===== config.mk =====
export PLATFORM = asap7
export DESIGN_NAME = fetch_unit
export DESIGN_NICKNAME = d
export VERILOG_FILES = /design/src/rtl/fetch_unit.sv
export SDC_FILE = /design/constraint.sdc
export NUM_CORES = 1
export LEC_CHECK = 0
export ABC_AREA = 1
export ABC_CLOCK_PERIOD_IN_PS = 270
export BUFFER_PORTS_ARGS = -buffer_cell BUFx3_ASAP7_75t_R
export CORE_UTILIZATION = 35
export CORNER = BC
export DETAILED_ROUTE_END_ITERATION = 8
export HOLD_SLACK_MARGIN = 12.0
export PLACE_DENSITY = 0.63
export SLEW_MARGIN = 0
export SYNTH_ARGS = -nofsm -noshare
export SYNTH_HDL_FRONTEND = slang
export SYNTH_SLANG_ARGS = --single-unit
export TNS_END_PERCENT = 50

===== constraint.sdc =====
# times in ps, capacitances in fF
create_clock -name CLK -period 270 [get_ports CLK]
set_clock_uncertainty 15 [all_clocks]
set_input_delay 13.5 -clock CLK [delete_from_list [all_inputs] [get_ports CLK]]
set_output_delay 13.5 -clock CLK [all_outputs]
set_load 5 [all_outputs]

===== src/rtl/fetch_unit.sv =====
// Instruction fetch stage: owns the PC, issues a single outstanding instruction
// memory request, and holds the returned word until decode accepts it.
//
// state   | meaning
// --------+-------------------------------------------------------------
// FETCH   | request for PCF outstanding on the memory port
// READY   | InstrF holds the instruction at PCF, waiting for decode
// DISCARD | redirected while a request was in flight; stale ack pending
module fetch_unit #(
    parameter logic [31:0] RESET_PC    = 32'h0000_0000,
    parameter int          INSTR_WIDTH = 32
) (
    input  logic                   CLK,
    input  logic                   RST,
    input  logic                   StallF,
    input  logic                   PCSrcD,
    input  logic [31:0]            PCBranchD,
    input  logic                   JumpD,
    input  logic [31:0]            PCJumpD,
    output logic                   IMemReq,
    output logic [31:0]            IMemAddr,
    input  logic                   IMemAck,
    input  logic [INSTR_WIDTH-1:0] IMemRdata,
    output logic [INSTR_WIDTH-1:0] InstrF,
    output logic [31:0]            PCPlus4F,
    output logic [31:0]            PCF,
    output logic                   InstrValidF,
    output logic                   FetchBusy
);

    typedef enum logic [1:0] {
        FETCH   = 2'd0,
        READY   = 2'd1,
        DISCARD = 2'd2
    } state_t;

    state_t                 state, state_nx;
    logic [31:0]            pc_nx, addr_nx;
    logic [INSTR_WIDTH-1:0] instr_nx;
    logic                   redirect;
    logic [31:0]            target;

    // Decode redirects only count when decode is actually advancing.
    assign redirect = ~StallF & (JumpD | PCSrcD);
    assign target   = (JumpD ? PCJumpD : PCBranchD) & ~32'h3;

    assign PCPlus4F    = PCF + 32'd4;
    assign IMemReq     = (state != READY);
    assign InstrValidF = (state == READY);
    assign FetchBusy   = ~InstrValidF;

    always_ff @(posedge CLK or posedge RST) begin
        if (RST) begin
            state    <= FETCH;
            PCF      <= RESET_PC;
            IMemAddr <= RESET_PC;
            InstrF   <= '0;
        end else begin
            state    <= state_nx;
            PCF      <= pc_nx;
            IMemAddr <= addr_nx;
            InstrF   <= instr_nx;
        end
    end

    always_comb begin
        state_nx = state;
        pc_nx    = PCF;
        addr_nx  = IMemAddr;
        instr_nx = InstrF;
        unique case (state)
            FETCH: begin
                if (IMemAck) begin
                    if (redirect) begin
                        pc_nx   = target;
                        addr_nx = target;
                    end else begin
                        instr_nx = IMemRdata;
                        state_nx = READY;
                    end
                end else if (redirect) begin
                    // Address stays on the stale request until its ack drains.
                    pc_nx    = target;
                    state_nx = DISCARD;
                end
            end
            READY: begin
                // Acks here are protocol errors and are deliberately ignored.
                if (!StallF) begin
                    pc_nx    = redirect ? target : PCPlus4F;
                    addr_nx  = redirect ? target : PCPlus4F;
                    state_nx = FETCH;
                end
            end
            DISCARD: begin
                if (IMemAck) begin
                    pc_nx    = redirect ? target : PCF;
                    addr_nx  = redirect ? target : PCF;
                    state_nx = FETCH;
                end else if (redirect) begin
                    pc_nx = target;
                end
            end
            default: begin
                state_nx = FETCH;
            end
        endcase
    end

endmodule


### Yosys cells after proc, flatten, opt, wreduce, memory -nomap -nowiden

Cells that the tools add are included.

* memories: 0
* memory bits (writable): 0
* register bits after elaboration: 98
* memory bits (read-only): 0
* latch bits: 0
* output and inout bits: 131
* input bits: 102

* equality and inequality tests: 9
* div/mod/pow operators: 0
* $add $sub $neg: 1
* bitwise logic cells: 5
* mux-type cells: 15
* multiply operators: 0
* reduce and logical (&&, ||, !) cells: 8
* shift operators: 0
* $lt $le $gt $ge: 0

Operator list (count)
* two-way mux 32 bit: 7
* case mux 32 bit (3 select lines): 1
* case mux 32 bit (2 select lines): 1
* adder 32 x 3 -> 32 bit (second input constant): 1
* two-way mux 2 bit: 5
* inequality test 2 bit (second input constant): 4
* inequality test 3 bit (second input constant): 2
* case mux 2 bit (3 select lines): 1
* AND reduction 5 bit: 1
* AND reduction 4 bit: 1
* inverter 1 bit: 3
* AND reduction 3 bit: 1
* nonzero test 3 bit: 1
* == test 2 x 1 -> 1 bit (second input constant): 1
* == test 2 bit (second input constant): 1
* logical NOT 2 bit: 1
* inequality test 2 x 1 -> 1 bit (second input constant): 1
* AND reduction 2 bit: 1
* nonzero test 2 bit: 1
* OR reduction 2 bit: 1
* bitwise AND 1 bit: 1
* OR 1 bit: 1

### Longest topological paths before layout

Gate-level depths: netlist (run 1).

* word-level depth: 5
* gate-level depth with buffers: 11
* mapped depth without buffers: 10

### Worst setup path after synthesis (run 1)

No wires, ideal clock.

* path type: flip-flop to flip-flop
* from: reg PCF[2]
* to: reg PCF[24]
* slack: 5.1 ps
* data required time: 239.8 ps
* data arrival time: 234.8 ps
* setup time: 15.2 ps
* stages on the path, launching flop included: 11
* buffers on the path: 0
* period minus slack after synthesis: 264.9 ps
* cell sequence: DFFASRHQNx1 NOR2x1 NAND2x1 NOR2x1 NAND2x1 INVx1 NAND2x1 NAND2x1 OAI21x1 NAND2x1 AOI21x1

* longest elaborated chain between the ends: 4

Ends and longest elaborated chain
* start: declaration: RTL line 26 `output logic [31:0] PCF,`
* start signal: assignment: RTL line 60 `PCF <= pc_nx;`
* adder 32 x 3 -> 32 bit: RTL line 47 `assign PCPlus4F = PCF + 32'd4;`
* two-way mux 32 bit: RTL line 90 `pc_nx = redirect ? target : PCPlus4F;`
* two-way mux 32 bit: RTL line 89 `if (!StallF) begin`
* case mux 32 bit (2 select lines): RTL line 71 `unique case (state)`

No other way between the ends. The select of a mux whose other input is x is not followed.
A chain may end at the register's enable or synchronous reset.

### Worst setup path in the final report (run 1)

* from: reg PCF[13]
* to: out PCPlus4F[26]

* longest elaborated chain between the ends: 1

Ends and longest elaborated chain
* adder 32 x 3 -> 32 bit: RTL line 47
* end: declaration: RTL line 25 `output logic [31:0] PCPlus4F,`

No other way between the ends.

==> flow_metrics.env, run 1 <==
export IMPL_status="finished, violations left"
export IMPL_violations="setup timing"
export IMPL_fmax_mhz=3610
export IMPL_final_min_clock_period_ps=277
export IMPL_rsz0062_at_grt="yes"
export IMPL_grt_max_degree=37
export IMPL_setup_viol=11
export IMPL_clk_path_buf_depth=2
export IMPL_post_drt_wl_per_cell_um=1.95
export IMPL_die_w_um=19.9
export IMPL_critPathMaxStageDelay_ps=59
export IMPL_maxSlewHeadroom_pct=42.8
export IMPL_final_layout_size_suffix_gt1_share_pct=47.7
export IMPL_num_rows=66
export IMPL_io_buffers=228
export IMPL_dr_total_vias=11100
export IMPL_multiInputGateArea_um2=64.4
export IMPL_hold_viol=0
export IMPL_initial_core_util_pct=35.4
export IMPL_setup_slack_ps=-6.98
export IMPL_cp_slowest_cell="DFFASRHQNx1"
export IMPL_grt_pass1_vias=10200
export IMPL_routed_wl_mm=3.51
export IMPL_cts_sinks=98
export IMPL_diodes=0
export IMPL_worst_setup_path_end_kind="output pin"
export IMPL_synth_cell_types=30
export IMPL_grt_usage_pct=10.3
export IMPL_drv_slew=0
export IMPL_cts_root_buffer="BUFx4"
export IMPL_synth_compound_area_share_pct=25.7
export IMPL_final_common_cell="BUFx2"
export IMPL_wl_m4_um=343
export IMPL_synth_top_area_share_pct=33.0
export IMPL_antenna_left=0
export IMPL_pre_cts_slack_ps=15.8
export IMPL_die_h_um=19.9
export IMPL_drt_iter0_drc=138
export IMPL_synthAdderAreaFrac_pct=0
export IMPL_coreArea_um2=319
export IMPL_crit_path_cell_trace="NOR2x1, NAND2x1, NOR2x1, NAND2x2, BUFx3, OAI21x1, NAND2x1, INVx1, BUFx3"
export IMPL_nFillCells=1741
export IMPL_maxCapViolCount=0
export IMPL_routabilityCongestion=0.561
export IMPL_tritoncts="done"
export IMPL_finalCritPeriodShare_pct=103
export IMPL_synth_top_area_cell="DFFASRHQNx1"
export IMPL_start_kind="flop"
export IMPL_powerDensity_nw_per_um2=26600
export IMPL_post_route_cell_area_um2=173
export IMPL_cts_clk_slew_worst_paths_ps=27
export IMPL_dpl_cell_area_um2=138
export IMPL_postSynthCellCount=944
export IMPL_path_max_fanout=5
export IMPL_setup_tns_ps=-46.6
export IMPL_htreeDepth=3
export IMPL_cts_buffers=9
export IMPL_seq_area_frac_synth_pct=33.0
export IMPL_insertion_delay_ps=54
export IMPL_ff_latch_area_um2=37.1
export IMPL_worst_slew_pin_transition_ps=183
export IMPL_synth_comb_area_leader="simple AND/OR/NAND/NOR gates"
export IMPL_area_growth_syn_to_layout_pct=53.8
export IMPL_wl_m3_mm=1.81
export IMPL_layout_common_cells="354 x BUFx2, 295 x BUFx3, 138 x INVx1, 125 x NAND2x1, 114 x NOR2x1"
export IMPL_die_area_um2=397
export IMPL_dp_hpwl_mm=2.31
export IMPL_cp_data_arrival_time_ps=248
export IMPL_ys_warn_count=1
export IMPL_ir_drop_mv=6.79
export IMPL_drcViolationCount=0
export IMPL_hp_class="in -> reg"
export IMPL_path_class="reg -> out"
export IMPL_yosys_area_share_simple_pct=29.3
export IMPL_syn_cell_area_um2=113
export IMPL_drt_m2_wl_mm=1.20
export IMPL_first_pass_iters=4
export IMPL_avgSynthCellArea_um2=0.119
export IMPL_final_core_util_pct=54.4
export IMPL_power_leakage_nw=96.3
export IMPL_ys_seq_elements=98
export IMPL_netlist_top_cells_area="DFFASRHQNx1 33%, NAND2x1 11%, AOI21x1 9.7%"
export IMPL_routed_via_density=6.18
export IMPL_final_nets=1762
export IMPL_ios=233
export IMPL_grt_pass1_wl_mm=5.14
export IMPL_grt_overflow=0
export IMPL_synth_xor_area_share_pct=1.28
export IMPL_critPathRequiredTime_ps=242
-- sequential cells by signal, summed over array words and instances (netlist names) --
name and cells:
state 2, IMemAddr 32, PCF 32, InstrF 32
-- cells by family after synthesis --
kind of cell           count (synthesis)
flip-flops                            98
AO/OA/AOI/OAI                        261
AND/OR/NAND/NOR                      373
XOR/XNOR                               9
buffers and inverters                202
other                                  1
-- final cells by class --
type	instances	area share (%)
repair buffers	664	31.1
inverters	146	3.82
well taps	132	2.22
multi-input cells	643	37.2
flip-flops and latches	98	21.4
tie cells	98	2.47
clock inverters	7	1.22
clock buffers	9	0.530
-- Yosys cell counts, drive strengths merged --
cell type    n
AND2        64
AND3        47
AO21        85
AO22         8
AO32         1
AOI21       94
AOI211      13
AOI22        9
BUF         56
DFFASRHQN   98
INV        146
NAND2      139
NAND3        2
NOR2       120
NOR3         1
OA21        13
OAI21       38
TIEHI        1
XOR2         9
-- per-layer routing --
metal | share of wire (%) | vias up | GRT usage, %
M1 | - | 4309 | -
M2 | 34 | 5932 | 22.1
M3 | 52 | 694 | 22.4
M4 | 9.8 | 167 | 2.68
M5 | 4.5 | 0 | 2.92
M6 | 0 | 0 | 0
M7 | 0 | - | 0
-- metrics by stage --
step                      instances  hold WS, ps  total power, mW
after floorplan                1041         1.42             3.06
after global placement         1373         14.7             3.78
after detailed placement       1373         15.0             3.79
after CTS                      1712        -13.4             4.53
after global routing           1797         11.7             4.77
final                          1797         11.6             4.61
-- power breakdown --
group,switching (mW),internal [mW],total [mW]
Combinational,1.79,1.41,3.19
Clock,0.250,0.114,0.365
Sequential,0.192,0.864,1.06
Total,2.23,2.39,4.61
-- worst paths after layout --
check / endpoint / start / slack (ps) / depth (start not counted)
setup / recovery: PCPlus4F[26] / PCF[13] / -7 / 9
hold / removal: IMemAddr[14] / PCJumpD[14] / 12 / 7
setup reg to reg: IMemAddr[24] / state[1] / 3 / 11
hold reg to reg: IMemAddr[8] / IMemAddr[8] / 25 / 1
max in group asynchronous: IMemAddr[24] / RST / 155 / 8
min in group asynchronous: InstrF[11] / RST / 25 / 8
-- critical path, delay by kind of cell, from the launching register on --
kind / cells / cell delay, ps
AND/OR/NAND/NOR: 5 / 83
AO/OA/AOI/OAI: 1 / 7
buffers and inverters: 3 / 42
flip-flops: 1 / 59
-- timing repair --
| action | in CTS | in global routing |
|---|---|---|
| pin swaps | 25 | 26 |
| setup buffers | 36 | 18 |
| setup endpoints to repair | 24 | 34 |
| gates resized for setup | 17 | 9 |
| endpoints found under the hold margin | 132 | 59 |
| hold buffers | 287 | 67 |
No activity file was read; power rests on OpenSTA's default activity.
==> inputs of run 2 (changes only) <==
--- a/config.mk
+++ b/config.mk
@@ -8,6 +8,7 @@
 export ABC_AREA = 1
 export ABC_CLOCK_PERIOD_IN_PS = 270
 export BUFFER_PORTS_ARGS = -buffer_cell BUFx3_ASAP7_75t_R
+export CORE_MARGIN = 0.75
 export CORE_UTILIZATION = 35
 export CORNER = BC
 export DETAILED_ROUTE_END_ITERATION = 8
==> run 2 against run 1 <==
Critical path depth increased by 1. Utilization decreased by 0.12 points. Clock power decreased by 7.1%. The run still ends with setup timing unresolved. Count of clock-buffer cells in the layout unchanged. Register-to-register slack about the same. Die area decreased by 5.0%. Highest routed layer is now M6. Critical path type unchanged. Via count increased by 1.2%.
==> flow_metrics.env, run 2 (synthesis results as in run 1) <==
export IMPL_grt_overflow=0
export IMPL_r2r_start="state[1]"
export IMPL_cp_data_arrival_time_ps=244
export IMPL_hp_class="in -> reg"
export IMPL_path_class="reg -> out"
export IMPL_fmax_mhz=3680
export IMPL_wl_m4_um=322
export IMPL_hold_viol=0
export IMPL_ios=233
export IMPL_grt_pass1_vias=10200
export IMPL_grt_max_degree=55
export IMPL_setup_tns_ps=-4.82
export IMPL_area_growth_syn_to_layout_pct=54.0
export IMPL_cts_root_buffer="BUFx4"
export IMPL_start_kind="flop"
export IMPL_worstReg2RegEnd="IMemAddr[5]"
export IMPL_drcViolationCount=0
export IMPL_rsz0062_at_grt="yes"
export IMPL_cts_clk_slew_worst_paths_ps=22
export IMPL_die_area_um2=378
export IMPL_wl_m3_mm=1.80
export IMPL_dpl_cell_area_um2=138
export IMPL_final_common_cell="BUFx2"
export IMPL_hold_path_startpoint="PCJumpD[28]"
export IMPL_min_path_cells=9
export IMPL_whs_endpoint="PCF[28]"
export IMPL_path_max_fanout=4
export IMPL_finalCritPeriodShare_pct=101
export IMPL_routabilityCongestion=0.574
export IMPL_cts_sinks=98
export IMPL_worst_slew_pin_transition_ps=96.3
export IMPL_setup_viol=3
export IMPL_drt_iter0_drc=120
export IMPL_dp_hpwl_mm=2.27
export IMPL_drt_m2_wl_mm=1.22
export IMPL_clk_path_buf_depth=2
export IMPL_initial_core_util_pct=35.2
export IMPL_dp_cells=1375
export IMPL_tritoncts="done"
export IMPL_powerDensity_nw_per_um2=26600
export IMPL_maxSlewHeadroom_pct=69.9
export IMPL_final_nets=1767
export IMPL_first_pass_iters=4
export IMPL_grt_pass1_wl_mm=5.11
export IMPL_reg_largest_list="IMemAddr x32, InstrF x32, PCF x32"
export IMPL_htreeDepth=3
export IMPL_layout_cells_non_filler=1802
export IMPL_diodes=0
export IMPL_multiInputGateArea_um2=64.5
export IMPL_worst_setup_path_end_kind="output pin"
export IMPL_setup_slack_ps=-2.10
export IMPL_ff_latch_area_um2=37.1
export IMPL_layout_common_cells="342 x BUFx2, 308 x BUFx3, 138 x INVx1, 124 x NAND2x1, 113 x NOR2x1"
export IMPL_critPathRequiredTime_ps=242
export IMPL_coreArea_um2=319
export IMPL_violations="setup timing"
export IMPL_num_rows=66
export IMPL_post_drt_wl_per_cell_um=1.92
export IMPL_rrSetupSlack_ps=3
export IMPL_cts_buffers=9
export IMPL_p_total_mw=4.61
export IMPL_die_w_um=19.4
export IMPL_insertion_delay_ps=53
export IMPL_nFillCells=1701
export IMPL_final_layout_size_suffix_gt1_share_pct=48.0
export IMPL_rr_worst_depth=11
export IMPL_grt_usage_pct=10.6
export IMPL_dr_total_vias=11200
export IMPL_ir_drop_mv=6.18
export IMPL_drv_slew=0
export IMPL_status="finished, violations left"
export IMPL_routed_wl_mm=3.46
export IMPL_power_leakage_nw=97.4
export IMPL_antenna_left=0
export IMPL_post_route_cell_area_um2=173
export IMPL_routed_via_density=6.23
export IMPL_io_buffers=228
export IMPL_final_min_clock_period_ps=272
export IMPL_die_h_um=19.4
export IMPL_maxCapViolCount=0
[run 2: cell types whose count changed in the layout (fill, tap and decap cells not counted)]
cell,change
INVx4,+1
NOR2x2,+1
BUFx2,-12
BUFx6f,+6
BUFx3,+13
CKINVDCx6p67,-1
CKINVDCx8,-1
CKINVDCx10,-1
INVx5,+2
NOR2x1,-1
NAND2x1,-1
BUFx4f,-1
BUFx12f,-1
NAND2x2,+1
[run 2: area by class of cell]
class,instances,share of cell area (%)
clock buffer,9,0.530
clock inverter,7,0.799
inverter,146,3.82
multi-input combinational,643,37.2
sequential,98,21.4
tap,132,2.22
tie,98,2.47
timing repair buffer,669,31.5
[run 2: how the worst max path moves through the flow]
stage,depth (start not counted),from,to
after detailed placement,10,state[1],IMemAddr[3]
after CTS,10,PCF[4],PCPlus4F[26]
after global placement,10,state[1],IMemAddr[2]
final,10,PCF[4],PCPlus4F[26]
after floorplan,10,PCF[2],PCF[24]
after global routing,10,PCF[4],PCPlus4F[26]
[run 2: where the power goes]
group	switching [mW]	internal, mW	leakage, nW
sequential	0.189	0.864	11.4
clock	0.232	0.106	1.34
combinational	1.80	1.42	84.6
[run 2: what timing repair did]
item / 4_1_cts / 5_1_grt
endpoints found under the hold margin: 183 / 52
endpoints found under the setup margin: 24 / 36
hold buffers: 285 / 57
setup buffers: 31 / 38
gates resized for setup: 24 / 11
pin swaps: 27 / 30
[run 2: per-stage QoR]
| stage | setup WS (ps) | utilization [%] | hold WS, ps |
|---|---|---|---|
| floorplan | 5.06 | - | 1.42 |
| global placement | 19.1 | 43.3 | 14.5 |
| detailed placement | 17.5 | 43.3 | 14.7 |
| CTS | -7.41 | 51.7 | -9.46 |
| global route | -11.7 | 54.3 | 12.3 |
| finish | -2.10 | 54.3 | 12.0 |
[run 2: per-layer routing]
metal / share of wire (%) / up-vias / global-route usage [%]
M7: 0 / - / 0
M6: 0.087 / 0 / 0
M5: 3.2 / 2 / 2.30
M4: 9.3 / 163 / 2.78
M3: 52 / 700 / 23.2
M2: 35 / 6048 / 22.7
M1: - / 4319 / -
[run 2: worst max-delay path: stages (launching register included)]
cell	delay, ps
DFFASRHQNx1	48
BUFx3	16
NOR2x1	12
NAND2x2	16
NOR2x2	16
NAND2x2	17
BUFx6f	18
OAI21x1	8
NAND2x1	14
INVx1	7
BUFx3	17
==> inputs of run 3 (changes only) <==
--- a/config.mk
+++ b/config.mk
@@ -14,6 +14,7 @@
 export DETAILED_ROUTE_END_ITERATION = 8
 export HOLD_SLACK_MARGIN = 12.0
 export PLACE_DENSITY = 0.63
+export RECOVER_POWER = 25
 export SLEW_MARGIN = 0
 export SYNTH_ARGS = -nofsm -noshare
 export SYNTH_HDL_FRONTEND = slang
==> run 3 against run 2 <==
Highest routed layer unchanged. Count of clock-buffer cells in the layout unchanged. The run still ends with setup timing unresolved. Clock power about the same. Worst setup slack barely moved. Final area about the same. Via count about the same. Maximum frequency hardly changed. Largest cell class unchanged. Critical path type unchanged. Cell count unchanged. Register-to-register slack about the same. Sequential power is essentially flat. Utilization about the same.
==> flow_metrics.env, run 3 (synthesis results as in run 1) <==
export IMPL_path_depth=10
export IMPL_powerDensity_nw_per_um2=26600
export IMPL_cts_clk_slew_worst_paths_ps=22
export IMPL_worstReg2RegEnd="IMemAddr[5]"
export IMPL_layout_common_cells="345 x BUFx2, 306 x BUFx3, 139 x INVx1, 124 x NAND2x1, 113 x NOR2x1"
export IMPL_area_growth_syn_to_layout_pct=53.9
export IMPL_routed_via_density=6.23
export IMPL_grt_pass1_vias=10200
export IMPL_htreeDepth=3
export IMPL_hp_class="in -> reg"
export IMPL_io_buffers=228
export IMPL_worst_setup_path_end_kind="output pin"
export IMPL_setup_viol=3
export IMPL_grt_pass1_wl_mm=5.11
export IMPL_cts_buffers=9
export IMPL_final_common_cell="BUFx2"
export IMPL_reg_largest_list="IMemAddr x32, InstrF x32, PCF x32"
export IMPL_die_w_um=19.4
export IMPL_maxSlewHeadroom_pct=47.5
export IMPL_final_min_clock_period_ps=272
export IMPL_num_rows=66
export IMPL_initial_core_util_pct=35.2
export IMPL_critPathRequiredTime_ps=242
export IMPL_status="finished, violations left"
export IMPL_ios=233
export IMPL_path_buf_inv=4
export IMPL_grt_max_degree=55
export IMPL_die_area_um2=378
export IMPL_cts_sinks=98
export IMPL_hold_path_startpoint="PCJumpD[28]"
export IMPL_crit_path_cell_trace="BUFx3, NOR2x1, NAND2x2, NOR2x2, NAND2x2, BUFx6f, OAI21x1, NAND2x1, INVx1, BUFx3"
export IMPL_dp_hpwl_mm=2.27
export IMPL_first_pass_iters=4
export IMPL_final_core_util_pct=54.2
export IMPL_insertion_delay_ps=53
export IMPL_maxCapViolCount=0
export IMPL_path_max_fanout=4
export IMPL_final_nets=1767
export IMPL_cp_slowest_cell="DFFASRHQNx1"
export IMPL_grt_overflow=0
export IMPL_diodes=0
export IMPL_antenna_left=0
export IMPL_drv_slew=0
export IMPL_fmax_mhz=3680
export IMPL_die_h_um=19.4
export IMPL_ir_drop_mv=6.18
export IMPL_start_kind="flop"
export IMPL_dp_cells=1375
export IMPL_clk_path_buf_depth=2
export IMPL_layout_cells_non_filler=1802
export IMPL_rsz0062_at_grt="yes"
export IMPL_final_layout_size_suffix_gt1_share_pct=48.0
export IMPL_critPathMaxStageDelay_ps=48
export IMPL_finalCritPeriodShare_pct=101
export IMPL_whs_endpoint="PCF[28]"
export IMPL_setup_slack_ps=-2.10
export IMPL_grt_usage_pct=10.6
export IMPL_hold_viol=0
export IMPL_r2r_start="state[1]"
export IMPL_path_class="reg -> out"
export IMPL_routabilityCongestion=0.574
export IMPL_tritoncts="done"
export IMPL_rrSetupSlack_ps=3
export IMPL_dr_total_vias=11200
export IMPL_drt_iter0_drc=120
export IMPL_rr_worst_depth=11
export IMPL_coreArea_um2=319
export IMPL_post_drt_wl_per_cell_um=1.92
export IMPL_cp_data_arrival_time_ps=244
export IMPL_crit_family="simple AND/OR/NAND/NOR gates"
export IMPL_drcViolationCount=0
export IMPL_min_path_cells=9
export IMPL_routed_wl_mm=3.46
export IMPL_worst_slew_pin_transition_ps=168
export IMPL_power_leakage_nw=97.3
export IMPL_violations="setup timing"
export IMPL_cts_root_buffer="BUFx4"
## run 3: routing by layer
| metal | vias up | track usage [%] | routed length [um] |
|---|---|---|---|
| M4 | 157 | 2.78 | 326 |
| M5 | 2 | 2.30 | 110 |
| M6 | 0 | 0 | 3 |
| M7 | - | 0 | 0 |
| M1 | 4319 | - | - |
| M3 | 701 | 23.2 | 1800 |
| M2 | 6047 | 22.7 | 1220 |
## run 3: timing repair
| item | 4_1_cts | 5_1_grt |
|---|---|---|
| pin swaps | 27 | 30 |
| setup buffers | 31 | 38 |
| hold endpoints to repair | 183 | 52 |
| resized for setup | 24 | 11 |
| setup endpoints to repair | 24 | 36 |
| hold buffers | 285 | 57 |
## run 3: how the worst max path moves through the flow
stage / to / startpoint / slack [ps]
3_5_place_dp: IMemAddr[3] / state[1] / 17
3_3_place_gp: IMemAddr[2] / state[1] / 19
6_report: PCPlus4F[26] / PCF[4] / -2
5_1_grt: PCPlus4F[26] / PCF[4] / -12
2_1_floorplan: PCF[24] / PCF[2] / 5
4_1_cts: PCPlus4F[26] / PCF[4] / -7
## run 3: layout make-up
cell class	instances	area (um^2)
clock buffer	9	0.919
clock inverter	7	1.39
fill	1704	146
inverter	146	6.60
multi-input combinational	643	64.5
sequential	98	37.1
tap	132	3.85
tie	98	4.29
timing repair buffer	669	54.5
## run 3: report_power, final
group	switching [mW]	total, mW	internal [mW]
Clock	0.232	0.339	0.106
Sequential	0.189	1.05	0.864
Combinational	1.80	3.22	1.42
## run 3: per-stage QoR
| stage | worst slack [ps] | total power, mW | cell area [um^2] | TNS (ps) | hold slack, ps |
|---|---|---|---|---|---|
| global route | -11.7 | 4.76 | 173 | -136 | 12.3 |
| CTS | -7.41 | 4.46 | 165 | -34.5 | -9.46 |
| global placement | 19.1 | 3.78 | 138 | 0 | 14.5 |
| floorplan | 5.06 | 3.06 | 117 | 0 | 1.42 |
| detailed placement | 17.5 | 3.79 | 138 | 0 | 14.7 |
| finish | -2.10 | 4.61 | 173 | -4.83 | 12.0 |
## run 3: worst reg2reg max path, delay by kind of cell (launching register included)
| kind | cells | stage delay, ps |
|---|---|---|
| flip-flops | 1 | 55 |
| AO/OA/AOI/OAI | 3 | 52 |
| buffers and inverters | 5 | 89 |
| AND/OR/NAND/NOR | 3 | 47 |
